--- config.mk ---
export PLATFORM = asap7
export DESIGN_NAME = compy_bus_arbiter_flat
export DESIGN_NICKNAME = d
export VERILOG_FILES = /design/src/rtl/compy_bus_arbiter_if.sv /design/src/rtl/compy_bus_arbiter.sv /design/src/flat_wrapper.sv
export SDC_FILE = /design/constraint.sdc
export NUM_CORES = 1
export LEC_CHECK = 0
export ABC_CLOCK_PERIOD_IN_PS = 475
export BUFFER_PORTS_ARGS = -buffer_cell BUFx2_ASAP7_75t_R
export CAP_MARGIN = 25
export CORE_MARGIN = 1.2
export CORE_UTILIZATION = 50
export CORNER = TC
export CTS_CLUSTER_DIAMETER = 30
export DETAILED_ROUTE_END_ITERATION = 8
export PLACE_DENSITY_LB_ADDON = 0.3
export REMOVE_ABC_BUFFERS = 1
export SYNTH_ARGS = -nofsm -noshare
export SYNTH_HDL_FRONTEND = slang
export SYNTH_SLANG_ARGS = --single-unit
--- constraint.sdc ---
# times in ps, capacitances in fF
create_clock -name clk -period 475 [get_ports clk]
set_clock_uncertainty 20 [all_clocks]
set_input_delay 142.5 -clock clk [delete_from_list [all_inputs] [get_ports clk]]
set_output_delay 142.5 -clock clk [all_outputs]
set_load 1 [all_outputs]
--- src/rtl/compy_bus_arbiter_if.sv ---
// Bus bundle between the compy masters, the arbiter and the shared memory port.
// The slave modport is the arbiter's view; the master modport is the opposite side.
interface compy_bus_arbiter_if #(
   parameter int unsigned NUM_MASTERS = 2,
   parameter int unsigned ADDR_WIDTH  = 19,
   parameter int unsigned DATA_WIDTH  = 16
);
   localparam int unsigned GW = (NUM_MASTERS > 1) ? $clog2(NUM_MASTERS) : 1;

   logic [NUM_MASTERS-1:0]            m_req;
   logic [NUM_MASTERS-1:0]            m_we;
   logic [NUM_MASTERS*ADDR_WIDTH-1:0] m_addr;
   logic [NUM_MASTERS*DATA_WIDTH-1:0] m_wdata;
   logic [NUM_MASTERS-1:0]            m_ack;
   logic [NUM_MASTERS-1:0]            m_err;
   logic [DATA_WIDTH-1:0]             m_rdata;
   logic                              mem_req;
   logic                              mem_we;
   logic [ADDR_WIDTH-1:0]             mem_addr;
   logic [DATA_WIDTH-1:0]             mem_wdata;
   logic                              mem_ack;
   logic [DATA_WIDTH-1:0]             mem_rdata;
   logic                              busy;
   logic [GW-1:0]                     grant_idx;

   modport slave (
      input  m_req, m_we, m_addr, m_wdata, mem_ack, mem_rdata,
      output m_ack, m_err, m_rdata, mem_req, mem_we, mem_addr, mem_wdata, busy, grant_idx
   );

   modport master (
      output m_req, m_we, m_addr, m_wdata, mem_ack, mem_rdata,
      input  m_ack, m_err, m_rdata, mem_req, mem_we, mem_addr, mem_wdata, busy, grant_idx
   );
endinterface

--- src/rtl/compy_bus_arbiter.sv ---
// N-master arbiter onto one memory port: fixed-priority or round-robin grant,
// read/write, per-access timeout that returns all-ones data with an error pulse.
module compy_bus_arbiter #(
   parameter int unsigned NUM_MASTERS    = 2,
   parameter int unsigned ADDR_WIDTH     = 19,
   parameter int unsigned DATA_WIDTH     = 16,
   parameter int unsigned RR_MODE        = 1,
   parameter int unsigned TIMEOUT_CYCLES = 255
) (
   input logic                clk,
   input logic                reset,
   compy_bus_arbiter_if.slave bus
);
   localparam int unsigned GW = (NUM_MASTERS > 1) ? $clog2(NUM_MASTERS) : 1;
   localparam int unsigned CW = (TIMEOUT_CYCLES > 0) ? $clog2(TIMEOUT_CYCLES + 1) : 1;

   typedef enum logic [1:0] {IDLE, ACCESS, RESP} state_t;

   state_t                r_state, w_next;
   logic [GW-1:0]         r_grant;
   logic                  r_mem_req;
   logic                  r_mem_we;
   logic [ADDR_WIDTH-1:0] r_mem_addr;
   logic [DATA_WIDTH-1:0] r_mem_wdata;
   logic [DATA_WIDTH-1:0] r_rdata;
   logic [CW-1:0]         r_cnt;
   logic                  r_err;

   logic                   w_any;
   logic [GW-1:0]          w_cand;
   logic [GW-1:0]          w_winner;
   logic                   w_sel_we;
   logic [ADDR_WIDTH-1:0]  w_sel_addr;
   logic [DATA_WIDTH-1:0]  w_sel_wdata;
   logic                   w_timeout;
   logic [NUM_MASTERS-1:0] w_ack;
   logic [NUM_MASTERS-1:0] w_err;

   // Scan candidates in priority order; round-robin starts just after the last grant.
   always_comb begin
      w_any    = 1'b0;
      w_cand   = '0;
      w_winner = r_grant;
      for (int unsigned k = 0; k < NUM_MASTERS; k++) begin
         w_cand = (RR_MODE != 0) ? GW'((32'(r_grant) + 1 + k) % NUM_MASTERS) : GW'(k);
         for (int unsigned i = 0; i < NUM_MASTERS; i++) begin
            if (!w_any && (w_cand == GW'(i)) && bus.m_req[i]) begin
               w_any    = 1'b1;
               w_winner = w_cand;
            end
         end
      end
   end

   always_comb begin
      w_sel_we    = 1'b0;
      w_sel_addr  = '0;
      w_sel_wdata = '0;
      for (int unsigned i = 0; i < NUM_MASTERS; i++) begin
         if (w_winner == GW'(i)) begin
            w_sel_we    = bus.m_we[i];
            w_sel_addr  = bus.m_addr[i*ADDR_WIDTH +: ADDR_WIDTH];
            w_sel_wdata = bus.m_wdata[i*DATA_WIDTH +: DATA_WIDTH];
         end
      end
   end

   assign w_timeout = (TIMEOUT_CYCLES != 0) && (r_cnt == CW'(TIMEOUT_CYCLES));

   always_ff @(posedge clk or posedge reset) begin
      if (reset) r_state <= IDLE;
      else       r_state <= w_next;
   end

   always_comb begin
      w_next = r_state;
      w_ack  = '0;
      w_err  = '0;
      case (r_state)
         IDLE:    if (w_any) w_next = ACCESS;
         ACCESS:  if (bus.mem_ack || w_timeout) w_next = RESP;
         RESP: begin
            w_next = IDLE;
            for (int unsigned i = 0; i < NUM_MASTERS; i++) begin
               if (r_grant == GW'(i)) begin
                  w_ack[i] = 1'b1;
                  w_err[i] = r_err;
               end
            end
         end
         default: w_next = IDLE;
      endcase
   end

   always_ff @(posedge clk or posedge reset) begin
      if (reset) begin
         r_grant     <= GW'(NUM_MASTERS - 1);
         r_mem_req   <= 1'b0;
         r_mem_we    <= 1'b0;
         r_mem_addr  <= '0;
         r_mem_wdata <= '0;
         r_rdata     <= '0;
         r_cnt       <= '0;
         r_err       <= 1'b0;
      end else begin
         case (r_state)
            IDLE: if (w_any) begin
               r_grant     <= w_winner;
               r_mem_req   <= 1'b1;
               r_mem_we    <= w_sel_we;
               r_mem_addr  <= w_sel_addr;
               r_mem_wdata <= w_sel_wdata;
               r_cnt       <= '0;
               r_err       <= 1'b0;
            end
            // mem_ack takes precedence over an expiring timeout
            ACCESS: if (bus.mem_ack) begin
               if (!r_mem_we) r_rdata <= bus.mem_rdata;
               r_mem_req <= 1'b0;
            end else if (w_timeout) begin
               r_rdata   <= '1;
               r_mem_req <= 1'b0;
               r_err     <= 1'b1;
            end else begin
               r_cnt <= r_cnt + 1'b1;
            end
            default: ;
         endcase
      end
   end

   assign bus.m_ack     = w_ack;
   assign bus.m_err     = w_err;
   assign bus.m_rdata   = r_rdata;
   assign bus.mem_req   = r_mem_req;
   assign bus.mem_we    = r_mem_we;
   assign bus.mem_addr  = r_mem_addr;
   assign bus.mem_wdata = r_mem_wdata;
   assign bus.busy      = (r_state != IDLE);
   assign bus.grant_idx = r_grant;
endmodule
--- src/flat_wrapper.sv ---
// flat-port wrapper written by rule: the top's interface ports become plain ports
module compy_bus_arbiter_flat 
#(
   parameter int unsigned NUM_MASTERS    = 2,
   parameter int unsigned ADDR_WIDTH     = 19,
   parameter int unsigned DATA_WIDTH     = 16,
   parameter int unsigned RR_MODE        = 1,
   parameter int unsigned TIMEOUT_CYCLES = 255
)
  (clk, reset, bus_m_req, bus_m_we, bus_m_addr, bus_m_wdata, bus_mem_ack, bus_mem_rdata, bus_m_ack, bus_m_err, bus_m_rdata, bus_mem_req, bus_mem_we, bus_mem_addr, bus_mem_wdata, bus_busy, bus_grant_idx);
  compy_bus_arbiter_if #(.NUM_MASTERS(NUM_MASTERS), .ADDR_WIDTH(ADDR_WIDTH), .DATA_WIDTH(DATA_WIDTH)) bus_i ();
  input logic clk;
  input logic reset;
  input wire logic [$bits(bus_i.m_req)-1:0] bus_m_req;
  input wire logic [$bits(bus_i.m_we)-1:0] bus_m_we;
  input wire logic [$bits(bus_i.m_addr)-1:0] bus_m_addr;
  input wire logic [$bits(bus_i.m_wdata)-1:0] bus_m_wdata;
  input wire logic [$bits(bus_i.mem_ack)-1:0] bus_mem_ack;
  input wire logic [$bits(bus_i.mem_rdata)-1:0] bus_mem_rdata;
  output wire logic [$bits(bus_i.m_ack)-1:0] bus_m_ack;
  output wire logic [$bits(bus_i.m_err)-1:0] bus_m_err;
  output wire logic [$bits(bus_i.m_rdata)-1:0] bus_m_rdata;
  output wire logic [$bits(bus_i.mem_req)-1:0] bus_mem_req;
  output wire logic [$bits(bus_i.mem_we)-1:0] bus_mem_we;
  output wire logic [$bits(bus_i.mem_addr)-1:0] bus_mem_addr;
  output wire logic [$bits(bus_i.mem_wdata)-1:0] bus_mem_wdata;
  output wire logic [$bits(bus_i.busy)-1:0] bus_busy;
  output wire logic [$bits(bus_i.grant_idx)-1:0] bus_grant_idx;
  assign bus_i.m_req = bus_m_req;
  assign bus_i.m_we = bus_m_we;
  assign bus_i.m_addr = bus_m_addr;
  assign bus_i.m_wdata = bus_m_wdata;
  assign bus_i.mem_ack = bus_mem_ack;
  assign bus_i.mem_rdata = bus_mem_rdata;
  assign bus_m_ack = bus_i.m_ack;
  assign bus_m_err = bus_i.m_err;
  assign bus_m_rdata = bus_i.m_rdata;
  assign bus_mem_req = bus_i.mem_req;
  assign bus_mem_we = bus_i.mem_we;
  assign bus_mem_addr = bus_i.mem_addr;
  assign bus_mem_wdata = bus_i.mem_wdata;
  assign bus_busy = bus_i.busy;
  assign bus_grant_idx = bus_i.grant_idx;
  compy_bus_arbiter #(.NUM_MASTERS(NUM_MASTERS), .ADDR_WIDTH(ADDR_WIDTH), .DATA_WIDTH(DATA_WIDTH), .RR_MODE(RR_MODE), .TIMEOUT_CYCLES(TIMEOUT_CYCLES)) u_core (.clk(clk), .reset(reset), .bus(bus_i));
endmodule
==> metrics.md, run 1 <==
| Metric | Value |
|---|---|
| Core area | 108.0 sq um |
| Total grt overflow | 0 |
| Hold Crit Class | register to register |
| Clock tree from TritonCTS | built |
| Cts repair resizes | 0 |
| Post-synthesis cell area | around 56 sq um |
| CTS Sinks | 65 |
| FF/Latch Area | around 25 sq um |
| Vias/cell | about 6.4 |
| Iteration-0 DRC Markers | around 120 |
| Cts bufs inserted | 9 |
| Number of diodes | 0 |
| WHS Endpoint | u_core.bus.mem_req |
| Tot Pwr | ~880 uW |
| DRC | 0 |
| # fillers | between 600 and 700 |
| Synth area leaders | DFFASRHQNx1, OA31x2, OA21x2 |
| Largest family of logic cells by synthesized area | compound AO/OA/AOI/OAI gates |
| Ys flop type | DFFASRHQNx1 |
| Tightest Pin Transition | approximately 240 ps |
| Crit path time final | approximately 400 ps |
| Leakage Power | 46.80 nW |
| Clk buf depth | 2 |
| H-tree depth | 3 |
| Hold_buf cts | 0 |
| Setup crit start kind | register |
| Layout Utilization | 66.96% |
| Pwr dens | about 12000 mW/mm^2 |
| Share of the synthesized area in the top cell type | between 40% and 50% |
| DRT antenna net count | 0 |
| Hold Crit Depth | 1 |
| Die height | between 10 and 15 microns |
| Crit share post-route | a little over four fifths |
| First-pass DRT Iterations | 4 |
| Max Cap Viol | 0 |
| HP Start | u_core.bus.mem_req |
| Compound-Gate Fraction of Synth Area | 29.04% |
| Synthesized-area fraction occupied by adder cells | 0% |
| Total setup buffers inserted after CTS | 0 |
| Clock transition at path regs | about 31 ps |
| Vias | between 4000 and 5000 |
| Chip Width | 12.99 microns |
| Overall routing resource usage | approximately 8.9% |
| Mapped Cells | 388 |
| Post-Syn Area per Cell | between 0.1 and 0.15 sq um |
| Slowest library cell on the worst path | DFFASRHQNx1 |
| Reg-to-reg endpoint | u_core.bus.mem_wdata[0] |
| Final Setup Violations | 0 |
| RSZ-0062 raised after global routing | false |
| Ys Warns | 1 |
| Setup slack, reg-to-reg | 131 ps |
| Status | completed |
| Post-Place Setup Slack | about 110 ps |
| Number of synthesized register bits | 65 |
| GP Congestion | just under 0.6 |
| Total Nets Final | 687 |
| CP peak stage delay | 80 ps |
| Worst r2r path cells | 5 |
| Simple-Gate Fraction of Synth Area | between 10% and 20% |
| WP data required | approximately 310 ps |
| Max VDD drop | 5.447 mV |
| Fmax | around 2500 MHz |
| Slew Limit Fails | 0 |
| Final setup TNS | 0 ps |
| I/O Buffers | between 150 and 200 |
| Worst setup margin | roughly 76 ps |
| Number of global-route vias before repair | 4241 |
| Fraction of layout cells with a size suffix above 1 | between 40% and 50% |
| Post-synthesis sequential area ratio | 43.93% |
| Final hold vios | 0 |
| CP Data Arrival Time | 236 ps |
| Clock Latency Late Sink | between 60 and 70 ps |
| First-pass GRT wire length | between 1.5 and 2 mm |
| Full die area | between 150 and 200 sq um |
| Multi-input logic area | 25.54 sq um |
| Top post-synthesis cells by count | INVx1, DFFASRHQNx1, AND3x1 |
| Synth cell types | 27 |
| Final Routed Wirelength | approximately 1.2 mm |
| Post-DP HPWL | about 900 microns |
| Row count | 38 |
| XOR/XNOR Fraction of Synth Area | 0% |
| Area growth syn-to-layout | 28.98% |
| Crit Path Max Fanout | 5 |
| CTS Root Cell | BUFx2 |
| WS Path Type | register to output port |
| Io pins | 152 |
| FFs w/ async S/R, synth | 100.0% |
| Largest net degree at the start of global routing | between 70 and 80 |
| Synth area leader | DFFASRHQNx1 |
| Starting Density | 51.92% |
| Worst flop-to-flop path startpoint | u_core.r_state[1] |
| Top-count cell post-synth | INVx1 |
| Slew HR | 24.81% |
| Crit-path cells | INVx2, AND3x1, NAND2x1, INVx1, BUFx2 |
| Avg WL per Cell | approximately 1.8 microns |
| CP endpoint kind | output port |
-- layer usage --
metal / vias to the layer above / track usage, % / share of wire, % / wire [microns]
M1: 1633 / - / - / -
M2: 2272 / 18.99 / 34 / 417
M3: 351 / 16.58 / 45 / 563
M4: 89 / 4.695 / 15 / 186
M5: 0 / 3.952 / 5.7 / 70
M6: 0 / 0 / 0 / 0
M7: - / 0 / 0 / 0
-- through the flow --
step / cells / instance area, sq um / hold WS, ps
after floorplan: 428 / 56.80 / 34.36
after global placement: 659 / 70.51 / 36.58
after detailed placement: 659 / 70.51 / 37.29
after CTS: 675 / 72.35 / 35.76
after global routing: 675 / 72.35 / 36.80
final: 675 / 72.35 / 35.90
-- critical path: cells and delay by family, from the launching register on --
kind          cells  cell delay [ps]
flops             1               80
buf+inv           3               51
simple gates      2               44
-- sequential cells by signal, indices dropped and copies added, names as in the netlist --
name and count:
u_core.bus.mem_we 1, u_core.bus.mem_req 1, u_core.r_cnt 8, u_core.r_state 2, u_core.bus.grant_idx 1, u_core.bus.mem_addr 19
u_core.r_err 1, u_core.bus.mem_wdata 16, u_core.bus.m_rdata 16
-- cells by family (layout without fill, tap and decap cells) --
kind of cell,Yosys count,in the layout
buffers and inverters,110,257
AOI/OAI and AO/OA,108,108
and+or+nand+nor,104,104
DFF,65,65
other,1,65
-- worst max-delay path by stage --
stage / start / to / slack (ps) / depth (start not counted)
after floorplan: bus_m_req[0] / u_core.bus.mem_addr[0] / -102 / 2
after global placement: bus_m_req[1] / u_core.bus.mem_wdata[1] / 112 / 5
after detailed placement: bus_m_req[1] / u_core.bus.mem_wdata[11] / 106 / 5
after CTS: u_core.bus.grant_idx / bus_m_err[1] / 74 / 5
after global routing: u_core.bus.grant_idx / bus_m_err[1] / 64 / 5
final: u_core.bus.grant_idx / bus_m_err[1] / 76 / 5
-- cells in the final DEF, fill, tap and decap left out, drive strengths merged --
cell / n
OA21: 39
NAND2: 42
BUF: 171
AOI22: 16
DFFASRHQN: 65
NOR3: 1
OAI22: 2
OA31: 36
OR5: 1
TIEHI: 65
AO211: 1
AO221: 3
OR2: 1
OR4: 2
AND2: 5
AND4: 2
AND3: 43
OR3: 2
AOI21: 2
AO21: 5
AO32: 2
OAI21: 2
NOR2: 5
INV: 86
-- cell type report --
class | instances | share of cell area, %
Sequential cell | 65 | 34.06
Clock buffer | 16 | 2.539
Inverter | 86 | 5.240
Tap cell | 76 | 3.063
Multi-Input combinational cell | 212 | 35.31
Timing Repair Buffer | 155 | 15.86
Tie cell | 65 | 3.930
-- power breakdown --
part / switching, mW / total, mW / internal [mW]
Sequential: 0.0571 / 0.320 / 0.263
Clock: 0.0538 / 0.120 / 0.0664
Combinational: 0.213 / 0.444 / 0.231
No activity file was read; power rests on OpenSTA's default activity.
==> inputs of run 2 (changes only) <==
Settings changed: ABC_AREA set to 1, ABC_CLOCK_PERIOD_IN_PS 475 to 373.
Clock period 475 ps to 373 ps, I/O delays scaled along.
==> metrics.md, run 2 <==
| Metric | Value |
|---|---|
| Most frequent cells in the layout | BUFx2, INVx1, DFFASRHQNx1, TIEHIx1, NOR2x1 |
| DRC | 0 |
| CP endpoint kind | output port |
| Total grt overflow | 0 |
| Leakage Power | 50.11 nW |
| Ys Warns | 1 |
| CTS Sinks | between 60 and 70 |
| CP Data Arrival Time | ~230 ps |
| Top-count cell post-synth | INVx1 |
| WHS Endpoint | u_core.bus.m_rdata[12] |
| M3 wire length | 546 microns |
| HP Start | u_core.bus.m_rdata[12] |
| Vias | ~4400 |
| Final Setup Violations | 0 |
| Final Routed Wirelength | ~1.2 mm |
| Setup slack, reg-to-reg | 89 ps |
| Total Nets Final | ~750 |
| Cts bufs inserted | 9 |
| Synth area leaders | DFFASRHQNx1, AOI21x1, NOR2x1 |
| Hold Crit Depth | 1 |
| Post-DP HPWL | ~960 microns |
| Worst hold margin | about 37 ps |
| Area growth syn-to-layout | 29.61% |
| Commonest non-fill, non-tap cell in the layout | BUFx2 |
| Clock tree from TritonCTS | built |
| Crit-path cells | AND3x1, AND2x2, BUFx2 |
| Largest net degree at the start of global routing | 38 |
| Max Cap Viol | 0 |
| Hold Crit Class | register to register |
| Clock Latency Late Sink | just over 60 ps |
| Crit Path Max Fanout | 5 |
| Slew Limit Fails | 0 |
| Crit share post-route | a little over nine tenths |
| Fraction of layout cells with a size suffix above 1 | 34.80% |
| Io pins | between 150 and 200 |
| Mapped Cells | 440 |
| Post-synthesis sequential area ratio | a little over two fifths |
| Core area | around 110 sq um |
| Pwr dens | about 16000 mW/mm^2 |
| Tightest Pin Transition | 143.1 ps |
| M2 wire length | around 440 microns |
| Fmax | around 2800 MHz |
| FFs w/ async S/R, synth | 100.0% |
| Avg WL per Cell | 1.664 microns |
| RSZ-0062 raised after global routing | false |
| Post-Place Setup Slack | 60.06 ps |
| Post-Syn Area per Cell | between 0.1 and 0.15 sq um |
| Placed cell areas | a little over 70 sq um |
| H-tree depth | 3 |
| Reg-to-reg endpoint | u_core.bus.mem_addr[4] |
| Share of the synthesized area in the top cell type | 43.04% |
| Tot Pwr | between 1 and 1.5 mW |
| Finished Cell Area | around 74 sq um |
| Number of diodes | 0 |
| First-pass GRT wire length | approximately 2.0 mm |
| Number of global-route vias before repair | 4439 |
| Vias/cell | around 5.9 |
| GP Congestion | ~0.56 |
| Synth area leader | DFFASRHQNx1 |
| DRT antenna net count | 0 |
| Clk buf depth | 2 |
| Iteration-0 DRC Markers | 64 |
| Worst setup margin | between 10 and 15 ps |
| Ys flop type | DFFASRHQNx1 |
| Overall routing resource usage | 9.022% |
| Post-synthesis cell area | 57.26 sq um |
| Synth cell types | 26 |
| I/O Buffers | 151 |
| Hold_buf cts | 0 |
| Starting Density | between 50% and 60% |
| Clock transition at path regs | 22 ps |
| Top post-synthesis cells by count | INVx1, DFFASRHQNx1, NOR2x1 |
| Crit path time final | between 300 and 400 ps |
| Number of synthesized register bits | between 60 and 70 |
| Slew HR | a little under three fifths |
| Full die area | ~170 sq um |
| Row count | 39 |
| Max VDD drop | 8.610 mV |
| Number of flip-flops in the largest register | 19 |
| First-pass DRT Iterations | 4 |
| WS Path Type | register to output port |
| M4 wire length | 187 microns |
| Worst r2r path cells | 5 |
| CP peak stage delay | about 90 ps |
| Setup crit start kind | register |
| Final hold vios | 0 |
| Worst flop-to-flop path startpoint | u_core.r_state[0] |
| Slowest library cell on the worst path | DFFASRHQNx1 |
| Chip Width | roughly 13 microns |
| Final setup TNS | 0 ps |
| CTS Root Cell | BUFx4 |
| Status | completed |
| WP data required | approximately 240 ps |
| Die height | 13.10 microns |
## run 2: cells by family after synthesis
kind of cell / after synthesis / synth area share, %
AOI/OAI and AO/OA: 142 / 25.74
buffers and inverters: 130 / 13.17
and+or+nand+nor: 99 / 17.14
DFF: 65 / 43.04
xor gates and xnor gates: 3 / 0.8403
other: 1 / 0.07639
## run 2: per-stage QoR
stage                     utilization, %  cells
after floorplan                        -    482
after global placement             64.08    720
after detailed placement           64.26    721
after CTS                          66.17    738
after global routing               66.25    739
final                              66.25    739
## run 2: repair_timing
action                                  4_1_cts  5_1_grt
setup buffers                                 1        1
cloned                                        0        0
endpoints found under the setup margin        2        1
gates resized for setup                       0        0
## run 2: power breakdown
part | switching (mW) | leakage (nW) | internal [mW] | total, mW
clock | 0.0741 | 2.68 | 0.0972 | 0.171
combinational | 0.319 | 36.1 | 0.279 | 0.598
sequential | 0.0766 | 11.3 | 0.332 | 0.408
total | 0.469 | 50.1 | 0.708 | 1.18
## run 2: layout make-up
cell class	instances	area (sq um)
timing repair buffer	163	12.47
tap	78	2.274
tie	65	2.843
fill	620	37.81
inverter	108	4.899
sequential	65	24.64
clock inverter	2	0.1750
clock buffer	14	1.881
multi-input combinational	244	25.03
## run 2: routing by layer
metal	track usage (%)	vias to the layer above	part of all wire (%)
M1	-	1711	-
M2	19.35	2258	35
M3	16.87	317	44
M4	5.616	72	15
M5	2.893	0	4.8
M6	0	0	0
M7	0	-	0
## run 2: worst max-delay path: cells and delay by family (launching register included)
| family | cells | cell delay, ps |
|---|---|---|
| buffers and inverters | 1 | 18 |
| DFF | 1 | 90 |
| and+or+nand+nor | 2 | 60 |
## run 2: worst max-delay path by stage
stage	from	to	slack [ps]	cells after the start
after CTS	u_core.bus.grant_idx	bus_m_err[1]	4	4
after floorplan	bus_m_req[1]	u_core.r_cnt[0]	-64	6
after global routing	u_core.r_state[0]	bus_m_err[0]	1	3
after detailed placement	bus_m_req[1]	u_core.r_err	60	6
after global placement	bus_m_req[1]	u_core.r_err	60	6
final	u_core.r_state[0]	bus_m_err[0]	10	3
==> inputs of run 3 (changes only) <==
Settings changed: CORE_UTILIZATION 50 to 40.
==> metrics.md, run 3 (same netlist as run 2, synthesis figures left out) <==
| Metric | Value |
|---|---|
| CP endpoint kind | output port |
| Slew Limit Fails | 0 |
| First-pass DRT Iterations | 4 |
| Full die area | between 200 and 250 sq um |
| Worst r2r path cells | 9 |
| Placed cell areas | 72.36 sq um |
| WP data required | 241 ps |
| CP peak stage delay | 68 ps |
| Max Cap Viol | 0 |
| Max VDD drop | about 4.6 mV |
| Crit-path cells | INVx2, AND3x1, AND2x2, BUFx2 |
| Io pins | around 150 |
| Status | completed |
| Avg WL per Cell | 1.691 microns |
| Placed Cells | 730 |
| Die height | 14.36 microns |
| CP Data Arrival Time | roughly 220 ps |
| H-tree depth | 3 |
| Clock Latency Late Sink | slightly above 60 ps |
| Most frequent cells in the layout | BUFx2, INVx1, DFFASRHQNx1, TIEHIx1, NOR2x1 |
| Hold Crit Depth | 1 |
| Area growth syn-to-layout | 29.95% |
| Total grt overflow | 0 |
| Non-Filler Instances | ~750 |
| Vias | ~4400 |
| Worst hold margin | 36.49 ps |
| Multi-input logic area | roughly 25 sq um |
| Crit path time final | between 300 and 400 ps |
| Fmax | between 2000 and 3000 MHz |
| Hold Crit Class | register to register |
| Finished Cell Area | between 70 and 80 sq um |
| DRT antenna net count | 0 |
| M4 wire length | 161 microns |
| Clk buf depth | 2 |
| Core area | 137.9 sq um |
| Number of flip-flops in the largest register | 19 |
| CTS Root Cell | BUFx4 |
| GP Congestion | about 0.54 |
| Number of global-route vias before repair | between 4000 and 5000 |
| Slew HR | a little under three fifths |
| Post-DP HPWL | between 1 and 1.5 mm |
| Crit share post-route | roughly 95% |
| First-pass GRT wire length | 2.069 mm |
| Final Setup Violations | 0 |
| M3 wire length | about 560 microns |
| CTS Sinks | between 60 and 70 |
| Final hold vios | 0 |
| Cts bufs inserted | 9 |
| Clock transition at path regs | roughly 24 ps |
| # fillers | just over 700 |
| Commonest non-fill, non-tap cell in the layout | BUFx2 |
| Starting Density | between 40% and 50% |
| Row count | 43 |
| Number of diodes | 0 |
| Largest net degree at the start of global routing | 38 |
| RSZ-0062 raised after global routing | false |
| FF/Latch Area | ~25 sq um |
| Tightest Pin Transition | ~140 ps |
| M2 wire length | around 470 microns |
| Iteration-0 DRC Markers | between 100 and 150 |
| Slowest library cell on the worst path | DFFASRHQNx1 |
| I/O Buffers | 151 |
| WS Path Type | register to output port |
| Fraction of layout cells with a size suffix above 1 | 35.19% |
| DRC | 0 |
| Vias/cell | around 5.8 |
| Leakage Power | ~50 nW |
| Crit Path Max Fanout | 3 |
| Overall routing resource usage | ~7.6% |
| Total Nets Final | 753 |
| Final Routed Wirelength | 1.270 mm |
| Chip Width | around 14 microns |
| Clock tree from TritonCTS | built |
| Setup crit start kind | register |
| Pwr dens | roughly 16000 mW/mm^2 |
run 3: final cells by class:
type	count	share of cell area [%]
inverter	108	6.584
clock buffer	10	1.470
tie	65	3.821
clock inverter	6	0.6859
multi-input combinational	244	33.65
timing repair buffer	167	17.30
tap	86	3.371
sequential	65	33.12
run 3: per-stage QoR:
stage                     setup TNS, ps  total power [mW]  setup slack, ps  util, %
after floorplan                   -1414            0.8262           -63.59        -
after global placement                0             1.007            58.75    52.32
after detailed placement              0             1.016            55.53    52.46
after CTS                             0             1.158            5.836    53.75
after global routing                  0             1.206            7.526    53.94
final                                 0             1.155            19.38    53.94
run 3: worst max-delay path: cells and delay by family (launching register included):
kind,cells,cell delay (ps)
buffers and inverters,2,38
flip-flops,1,68
AND/OR/NAND/NOR,2,53
run 3: per-layer routing:
metal,vias to the layer above,share of wire [%],track usage (%)
M1,1719,-,-
M2,2284,37,16.57
M3,284,44,13.85
M4,72,13,4.112
M5,0,5.8,3.045
M6,0,0,0
M7,-,0,0
run 3: power by group:
group	internal (mW)	switching [mW]
combinational	0.288	0.323
clock	0.0599	0.0802
sequential	0.332	0.0725
run 3: final timing paths:
check                                             from                       to  slack (ps)
worst max-delay path                 u_core.r_state[1]             bus_m_err[1]          19
worst min-delay path            u_core.bus.m_rdata[10]   u_core.bus.m_rdata[10]          36
worst max register to register       u_core.r_state[0]          u_core.r_cnt[1]          55
worst min register to register  u_core.bus.m_rdata[10]   u_core.bus.m_rdata[10]          36
max in group asynchronous                        reset  u_core.bus.mem_addr[11]         188
min in group asynchronous                        reset        u_core.bus.mem_we          54
run 3: what timing repair did:
action / CTS / global route
setup buffers: 2 / 3
resized for setup: 0 / 0
hold buffers: 0 / 0
cloned: 0 / 0
endpoints found under the setup margin: 2 / 1
